--- src/rtl/key_encoder_83_if.sv ---
// Button-to-key-code bundle: raw active-low pins in, debounced code/strobe/count out.
// The master side is the encoder; the slave side is the consumer that drives the pins.
interface key_encoder_83_if;
  logic [7:0] key_n;
  logic [2:0] key_code;
  logic       key_valid;
  logic       key_strobe;
  logic [7:0] press_count;

  modport master (
    input  key_n,
    output key_code,
    output key_valid,
    output key_strobe,
    output press_count
  );

  modport slave (
    output key_n,
    input  key_code,
    input  key_valid,
    input  key_strobe,
    input  press_count
  );
endinterface

--- src/rtl/key_encoder_83.sv ---
// Eight active-low buttons -> synchronized, debounced, priority-encoded 3-bit key code
// with a one-cycle press strobe and a wrapping 8-bit press counter.
module key_encoder_83 #(
  parameter int DEBOUNCE_CYCLES = 500000,
  parameter int CNT_W           = $clog2(DEBOUNCE_CYCLES)
) (
  input  logic             clk,
  input  logic             rst_n,
  key_encoder_83_if.master bus
);

  localparam logic [1:0] IDLE       = 2'd0;
  localparam logic [1:0] DB_PRESS   = 2'd1;
  localparam logic [1:0] HELD       = 2'd2;
  localparam logic [1:0] DB_RELEASE = 2'd3;

  localparam logic [CNT_W-1:0] CNT_LAST = CNT_W'(DEBOUNCE_CYCLES - 1);
  localparam logic [7:0]       ALL_UP   = 8'hFF;

  logic [7:0]       sync1_reg;
  logic [7:0]       sync2_reg;
  logic [1:0]       state_reg;
  logic [CNT_W-1:0] counter_reg;
  logic [7:0]       snapshot_reg;
  logic [2:0]       key_code_reg;
  logic             key_valid_reg;
  logic             key_strobe_reg;
  logic [7:0]       press_count_reg;

  // Two-flop synchronizer per pin; idles high so reset looks like "no key".
  for (genvar gi = 0; gi < 8; gi++) begin : g_sync
    always_ff @(posedge clk or negedge rst_n) begin
      if (!rst_n) begin
        sync1_reg[gi] <= 1'b1;
        sync2_reg[gi] <= 1'b1;
      end else begin
        sync1_reg[gi] <= bus.key_n[gi];
        sync2_reg[gi] <= sync1_reg[gi];
      end
    end
  end

  // Lowest-numbered pressed key wins.
  function automatic logic [2:0] encode(input logic [7:0] v);
    logic [2:0] idx;
    idx = 3'd0;
    for (int i = 7; i >= 0; i--) begin
      if (!v[i]) idx = 3'(i);
    end
    return idx;
  endfunction

  always_ff @(posedge clk or negedge rst_n) begin
    if (!rst_n) begin
      state_reg       <= IDLE;
      counter_reg     <= '0;
      snapshot_reg    <= ALL_UP;
      key_code_reg    <= 3'd0;
      key_valid_reg   <= 1'b0;
      key_strobe_reg  <= 1'b0;
      press_count_reg <= 8'd0;
    end else begin
      key_strobe_reg <= 1'b0;
      case (state_reg)
        IDLE: begin
          if (sync2_reg != ALL_UP) begin
            state_reg    <= DB_PRESS;
            snapshot_reg <= sync2_reg;
            counter_reg  <= '0;
          end
        end
        DB_PRESS: begin
          if (sync2_reg == ALL_UP) begin
            state_reg <= IDLE;
          end else if (sync2_reg != snapshot_reg) begin
            // Key pattern moved mid-debounce: restart timing on the new pattern.
            snapshot_reg <= sync2_reg;
            counter_reg  <= '0;
          end else if (counter_reg == CNT_LAST) begin
            state_reg       <= HELD;
            key_code_reg    <= encode(snapshot_reg);
            key_valid_reg   <= 1'b1;
            key_strobe_reg  <= 1'b1;
            press_count_reg <= press_count_reg + 8'd1;
          end else begin
            counter_reg <= counter_reg + 1'b1;
          end
        end
        HELD: begin
          if (sync2_reg == ALL_UP) begin
            state_reg   <= DB_RELEASE;
            counter_reg <= '0;
          end
        end
        DB_RELEASE: begin
          if (sync2_reg != ALL_UP) begin
            // Release bounce: fall back to HELD without a new strobe.
            state_reg   <= HELD;
            counter_reg <= '0;
          end else if (counter_reg == CNT_LAST) begin
            state_reg     <= IDLE;
            key_valid_reg <= 1'b0;
          end else begin
            counter_reg <= counter_reg + 1'b1;
          end
        end
        default: state_reg <= IDLE;
      endcase
    end
  end

  assign bus.key_code    = key_code_reg;
  assign bus.key_valid   = key_valid_reg;
  assign bus.key_strobe  = key_strobe_reg;
  assign bus.press_count = press_count_reg;

endmodule
--- src/flat_wrapper.sv ---
// flat-port wrapper written by rule: the top's interface ports become plain ports
module key_encoder_83_flat 
#(
  parameter int DEBOUNCE_CYCLES = 500000,
  parameter int CNT_W           = $clog2(DEBOUNCE_CYCLES)
)
  (clk, rst_n, bus_key_n, bus_key_code, bus_key_valid, bus_key_strobe, bus_press_count);
  key_encoder_83_if bus_i ();
  input  logic clk;
  input  logic rst_n;
  input wire logic [$bits(bus_i.key_n)-1:0] bus_key_n;
  output wire logic [$bits(bus_i.key_code)-1:0] bus_key_code;
  output wire logic [$bits(bus_i.key_valid)-1:0] bus_key_valid;
  output wire logic [$bits(bus_i.key_strobe)-1:0] bus_key_strobe;
  output wire logic [$bits(bus_i.press_count)-1:0] bus_press_count;
  assign bus_i.key_n = bus_key_n;
  assign bus_key_code = bus_i.key_code;
  assign bus_key_valid = bus_i.key_valid;
  assign bus_key_strobe = bus_i.key_strobe;
  assign bus_press_count = bus_i.press_count;
  key_encoder_83 #(.DEBOUNCE_CYCLES(DEBOUNCE_CYCLES), .CNT_W(CNT_W)) u_core (.clk(clk), .rst_n(rst_n), .bus(bus_i));
endmodule
--- config.mk ---
export PLATFORM = asap7
export DESIGN_NAME = key_encoder_83_flat
export DESIGN_NICKNAME = d
export VERILOG_FILES = /design/src/rtl/key_encoder_83_if.sv /design/src/rtl/key_encoder_83.sv /design/src/flat_wrapper.sv
export SDC_FILE = /design/constraint.sdc
export NUM_CORES = 1
export LEC_CHECK = 0
export BUFFER_PORTS_ARGS = -buffer_cell BUFx2_ASAP7_75t_R
export CAP_MARGIN = 20
export CORE_UTILIZATION = 40
export CORNER = TC
export DETAILED_ROUTE_END_ITERATION = 10
export GPL_TIMING_DRIVEN = 0
export MAX_ROUTING_LAYER = M5
export PLACE_DENSITY = 0.57
export SLEW_MARGIN = 15
export SYNTH_ARGS = -nofsm -noshare
export SYNTH_HDL_FRONTEND = slang
export SYNTH_SLANG_ARGS = --single-unit
--- constraint.sdc ---
# times in ps, capacitances in fF
create_clock -name clk -period 355 [get_ports clk]
set_input_delay 35.5 -clock clk [delete_from_list [all_inputs] [get_ports clk]]
set_output_delay 35.5 -clock clk [all_outputs]
set_load 1 [all_outputs]
==> results of run 1 <==
==> kinds of logic after synthesis <==
logic type	share of synthesized area, %
DFF	49.57
xor gates and xnor gates	9.073
buffers and inverters	5.786
and+or+nand+nor	18.51
other	0.09862
AOI/OAI and AO/OA	16.96
==> Yosys cell counts <==
cell / number
AND3x2: 1
BUFx3: 2
NAND2x1: 8
TIEHIx1: 1
AO22x1: 1
AO31x2: 2
AND2x2: 8
AOI22x1: 2
BUFx6f: 2
OR2x4: 2
OA21x2: 10
AO211x2: 1
OAI21x1: 11
INVx1: 38
NOR3x1: 1
AOI21x1: 11
OA211x2: 9
BUFx2: 6
NAND3x1: 1
DFFASRHQNx1: 58
NOR2x1: 9
XNOR2x1: 1
AND3x1: 13
AO21x1: 9
OR2x2: 4
AOI211x1: 2
XOR2x2: 8
OR5x1: 2
OR4x1: 10
AND5x1: 3
AO32x1: 2
OA31x2: 1
AO222x2: 1
OR3x1: 13
AND4x1: 10
XNOR2x2: 16
OR4x2: 1
==> metrics by stage <==
step / util (%) / cell area (um^2) / hold WS [ps] / power (W)
3_3_place_gp: 47.14 / 50.67 / 40.87 / 0.0001648
2_1_floorplan: - / 46.85 / 8.832 / 0.0001572
5_1_grt: 51.67 / 55.54 / 0.4873 / 0.0003320
3_5_place_dp: 47.15 / 50.68 / 40.99 / 0.0001651
4_1_cts: 49.93 / 53.67 / 1.395 / 0.0003194
6_report: 51.67 / 55.54 / 6.836 / 0.0003217
==> where the power goes <==
group	internal [W]	total [W]	switching (W)
Clock	0.0000861	0.000153	0.0000671
Combinational	0.0000185	0.0000357	0.0000172
Sequential	0.000128	0.000133	0.00000470
Total	0.000233	0.000322	0.0000890
==> layout by cell type, fill, tap and decap left out, types with 2 or more instances in the layout <==
| cell | instances |
|---|---|
| NOR2x1 | 8 |
| AND4x1 | 9 |
| BUFx6f | 2 |
| AO32x1 | 2 |
| BUFx10 | 2 |
| AOI211x1 | 2 |
| XOR2x2 | 8 |
| BUFx8 | 4 |
| AND3x1 | 13 |
| AO21x1 | 9 |
| OR3x1 | 13 |
| OA211x2 | 9 |
| DFFASRHQNx1 | 58 |
| TIEHIx1 | 58 |
| OAI21x1 | 11 |
| AOI22x1 | 2 |
| OR2x2 | 4 |
| INVx1 | 38 |
| BUFx3 | 19 |
| OR4x1 | 9 |
| AND5x1 | 3 |
| BUFx2 | 58 |
| NAND2x1 | 8 |
| OR5x1 | 2 |
| XNOR2x2 | 16 |
| AND2x2 | 8 |
| AO31x2 | 2 |
| OR4x2 | 2 |
| OR2x4 | 2 |
| OA21x2 | 10 |
| AOI21x1 | 11 |
==> routing by layer <==
| layer | GRT usage (%) | routed length (um) |
|---|---|---|
| M7 | - | 0 |
| M6 | - | 0 |
| M5 | 2.208 | 19 |
| M4 | 1.771 | 49 |
| M3 | 13.02 | 397 |
| M2 | 15.03 | 316 |
==> area by class of cell <==
cell class	count	area (um^2)
Tie cell	58	2.537
Fill cell	597	51.95
Sequential cell	58	21.99
Buffer	10	0.9040
Multi-Input combinational cell	173	19.84
Clock buffer	15	1.764
Timing Repair Buffer	60	4.622
Inverter	38	1.662
Tap cell	76	2.216
==> worst max-delay path: cells and delay by family (launching register included) <==
family          cells  cell delay [ps]
compound gates      1               45
buf+inv             1               38
flops               1               79
simple gates        4              160
==> final timing paths <==
kind	to	slack, ps	cells past startpoint
worst min register to register	u_core.sync2_reg[3]	41	1
min in group asynchronous	u_core.bus.key_code[0]	10	1
worst min-delay path	u_core.sync1_reg[5]	7	3
worst max register to register	u_core.counter_reg[18]	9	6
max in group asynchronous	u_core.snapshot_reg[3]	261	1
worst max-delay path	u_core.counter_reg[18]	9	6
==> what timing repair did <==
item / 4_1_cts / 5_1_grt
resized for setup: 1 / 2
hold buffers: 16 / 6
endpoints found under the setup margin: 4 / 11
setup buffers: 0 / 16
endpoints found under the hold margin: 8 / 6
pin swaps: 0 / 0
==> summary.md, run 1 <==
| Metric | Value |
|---|---|
| Status | `complete, no violations` |
| Setup CP Type | `register to register` |
| Share of the synthesized area in the top cell type | `49.57%` |
| Max Cap Viol | `0` |
| Critical Path AT | `388 ps` |
| CTS tree | `built` |
| Slew @ Worst Pin | `between 150 and 200 ps` |
| Die width | `roughly 13 um` |
| Initial Util | `41.26%` |
| Vias in the first global route | `around 2,800` |
| Syn_area_per_cell | `0.1584 um^2` |
| Synth area leader | `DFFASRHQNx1` |
| Clock sink count | `58` |
| HP Class | `input port to register` |
| Max reg flops | `19` |
| Total congestion overflow | `0` |
| Core Area | `about 110 um^2` |
| Mapped Area | `~44 um^2` |
| Via density | `around 6.2` |
| Non-filler instance count after layout | `488` |
| Relative slew slack | `a little under two fifths` |
| Wire per inst | `~1.6 um` |
| Row cnt | `38` |
| GPL Wtd Cong | `roughly 0.58` |
| Layout area overhead | `25.21%` |
| Crit-path cells | `OR4x1 > NOR2x2 > AO32x1 > OR2x2 > BUFx2 > AND3x2` |
| Die area | `157.0 um^2` |
| PortBufs | `22` |
| Antenna Diode Count | `0` |
| Leakage power | `40.56 nW` |
| Worst-path fanout max | `10` |
| Final WL | `783 um` |
| Largest net degree at the start of global routing | `59` |
| Register area share after synthesis | `between 40 and 50%` |
| First-pass GRT wire length | `between 1 and 1.5 mm` |
| Dpl hpwl | `roughly 540 um` |
| Worst setup path start | `u_core.sync2_reg[2]` |
| Pwr Density | `a little under 6000 nW/um^2` |
| Final worst slack | `around 9 ps` |
| Fin nets | `roughly 420` |
| Slowest cell on crit path | `DFFASRHQNx1` |
| Fin. max-slew vios | `0` |
| Drc violations | `0` |
| Worst-skew pair later-pin latency | `60 ps` |
| Synth cell types | `37` |
| Die H | `between 10 and 15 um` |
| Fmax | `approximately 2900 MHz` |
| DR iter-0 viols | `between 80 and 90` |
| R2r startpoint | `u_core.sync2_reg[2]` |
| TNS Setup | `0 ps` |
| Clock transition at the registers of the reported paths | `around 30 ps` |
| CTS root buf | `BUFx2` |
| RSZ-0062 raised after global routing | `no` |
| Fin. Hold Viols | `0` |
| CTS Buf Count | `9` |
| Share of layout cells above drive strength 1 | `between 30 and 40%` |
| CP required | `around 400 ps` |
| Cells after Synth | `between 200 and 300` |
| Tcrit/Tclk final | `approximately 97%` |
| Hold_sp | `bus_key_n[5]` |
| Setup crit end kind | `register` |
| GRT Total Usage | `~8.5%` |
| Pre-CTS setup slack | `about 2.2 ps` |
| Crit path time final | `about 350 ps` |
| Drt first pass iters | `2` |
| CP Launch Type | `register` |
| H-tree levels | `3` |
| Area contributors post-synth | `DFFASRHQNx1 (50%), XNOR2x2 (5.8%), INVx1 (3.7%)` |
| I/O pins | `23` |
| #FFs+latches synth | `58` |
| Clock Tree Buf Depth | `2` |
| CP peak stage delay | `~79 ps` |
| DP Cell Count | `about 440` |
| Warning count from the yosys run | `1` |
| Final setup viols | `0` |
| Worst Skew | `between 5 and 6 ps` |
| Routed Antenna Nets | `0` |
| Vias | `between 3,000 and 4,000` |
| Max IR drop VDD | `roughly 1800 uV` |
No activity file was read; power rests on OpenSTA's default activity.
==> run 2: changes to the inputs <==
--- a/config.mk
+++ b/config.mk
@@ -13,6 +13,7 @@
 export GPL_TIMING_DRIVEN = 0
 export MAX_ROUTING_LAYER = M5
 export PLACE_DENSITY = 0.57
+export REMOVE_ABC_BUFFERS = 1
 export SLEW_MARGIN = 15
 export SYNTH_ARGS = -nofsm -noshare
 export SYNTH_HDL_FRONTEND = slang
==> run 2 against run 1 <==
Effect of this change: sequential power about the same; die area unchanged; utilization fell by 1.8 points; maximum frequency rose by 0.83%; critical path type unchanged; critical endpoint is now u_core.bus.press_count[6]; largest cell class unchanged.
==> summary.md, run 2 (synthesis gave the netlist of run 1 again) <==
| Metric | Value |
|---|---|
| Max Cap Viol | `0` |
| PortBufs | `22` |
| First-pass GRT wire length | `approximately 1.3 mm` |
| Drc violations | `0` |
| CTS Buf Count | `9` |
| Leakage power | `roughly 38 nW` |
| RSZ-0062 raised after global routing | `no` |
| CTS tree | `built` |
| Final worst slack | `between 10 and 15 ps` |
| Reg2reg setup slack | `12 ps` |
| Dpl cell area | `roughly 50 um^2` |
| CP Launch Type | `register` |
| GPL Wtd Cong | `between 0.5 and 0.6` |
| Vias in the first global route | `2,673` |
| Most frequent cells in the layout | `DFFASRHQNx1 (58), TIEHIx1 (58), BUFx2 (55)` |
| HP Class | `input port to async pin` |
| Antenna Diode Count | `0` |
| Fin. Hold Viols | `0` |
| R2R Path End | `u_core.bus.press_count[6]` |
| Pre-CTS setup slack | `-48.92 ps` |
| Via density | `around 6.2` |
| Non-filler instance count after layout | `between 400 and 500` |
| Die area | `roughly 160 um^2` |
| Initial Util | `41.26%` |
| Fin. max-slew vios | `0` |
| Setup crit end kind | `register` |
| Status | `complete, no violations` |
| Fmax | `about 2900 MHz` |
| Min Hold Slack | `~5.8 ps` |
| Crit path time final | `roughly 340 ps` |
| Max IR drop VDD | `1587 uV` |
| CP required | `roughly 400 ps` |
| Vias | `between 2,000 and 3,000` |
| Max reg flops | `19` |
| Clock sink count | `58` |
| R2r startpoint | `u_core.counter_reg[2]` |
| Worst Skew | `~6 ps` |
| Final setup viols | `0` |
| CTS root buf | `BUFx2` |
| Relative slew slack | `between 30% and 40%` |
| Final WL | `approximately 750 um` |
| Row cnt | `38` |
| Routed Antenna Nets | `0` |
| Dpl hpwl | `about 500 um` |
| I/O pins | `23` |
| Layout area overhead | `20.84%` |
| Share of layout cells above drive strength 1 | `around 34%` |
| Total congestion overflow | `0` |
| Drt first pass iters | `4` |
| Reg2Reg Depth | `5` |
| Wire per inst | `between 1.5 and 2 um` |
| Setup CP Type | `register to register` |
| Critical Path AT | `roughly 390 ps` |
| Pwr Density | `5299 nW/um^2` |
| Die width | `12.53 um` |
| DR iter-0 viols | `100` |
| Core Area | `about 110 um^2` |
| Tcrit/Tclk final | `between 90% and 100%` |
| Largest net degree at the start of global routing | `approximately 60` |
| Worst-path fanout max | `12` |
| Clock Tree Buf Depth | `2` |
| DP Cell Count | `425` |
| Fin nets | `402` |
| H-tree levels | `3` |
| Worst-skew pair later-pin latency | `62 ps` |
| GRT Total Usage | `between 8 and 9%` |
| Die H | `12.53 um` |
| Clock transition at the registers of the reported paths | `29 ps` |
| Post-route cell area | `53.60 um^2` |
| Slew @ Worst Pin | `a little over 200 ps` |
run 2: changes by cell type in the layout (fill, tap and decap cells not counted), moves of 2 or more:
cell	change
BUFx8	-3
INVx3	+2
BUFx3	-11
BUFx2	-3
BUFx6f	-2
run 2: metrics by stage:
stage          utilization, %  setup TNS [ps]  total power [W]
4_1_cts                 49.02               0        0.0002856
2_1_floorplan               -          -57.85        0.0001569
3_3_place_gp            46.30          -757.7        0.0001644
3_5_place_dp            46.31          -761.7        0.0001647
6_report                49.86               0        0.0002840
5_1_grt                 49.86               0        0.0002958
run 2: what timing repair did:
item	in CTS	in global routing
endpoints found under the hold margin	8	4
gates cloned	1	0
resized for setup	2	1
setup buffers	1	6
pin swaps	1	1
hold buffers	20	4
endpoints found under the setup margin	26	17
run 2: final cells by class:
| class | instances | area (um^2) |
|---|---|---|
| clock buffer | 12 | 1.108 |
| clock inverter | 2 | 0.1458 |
| fill | 583 | 53.89 |
| inverter | 38 | 1.662 |
| multi-input combinational | 174 | 19.96 |
| sequential | 58 | 21.99 |
| tap | 76 | 2.216 |
| tie | 58 | 2.537 |
| timing repair buffer | 53 | 3.980 |
run 2: worst max path at each step:
stage,end,slack [ps],depth (start not counted),from
detailed placement,u_core.counter_reg[18],-49,5,u_core.sync2_reg[0]
global route,u_core.bus.press_count[6],2,5,u_core.counter_reg[0]
finish,u_core.bus.press_count[6],12,5,u_core.counter_reg[2]
floorplan,u_core.counter_reg[18],-7,5,u_core.sync2_reg[1]
global placement,u_core.counter_reg[15],-49,5,u_core.sync2_reg[0]
CTS,u_core.bus.press_count[6],3,5,u_core.counter_reg[2]
run 2: worst max-delay path, cell delays in order (launching register included):
cell         delay [ps]
DFFASRHQNx1          77
OR4x1                70
NOR2x1               40
AND4x2               64
AND5x1               48
XNOR2x2              25
run 2: report_power, final:
group	switching [W]	leakage [nW]	total [W]	internal [W]
Clock	0.0000676	1.38	0.000119	0.0000514
Sequential	0.00000562	9.15	0.000134	0.000128
Combinational	0.0000153	27.2	0.0000312	0.0000159
run 2: per-layer routing:
metal  GRT usage [%]  vias up  wire, um
M3             12.19      101       364
M1                 -     1132         -
M5             2.854        0        22
M6                 -        0         0
M7                 -        -         0
M2             14.85     1645       309
M4             1.927       22        51
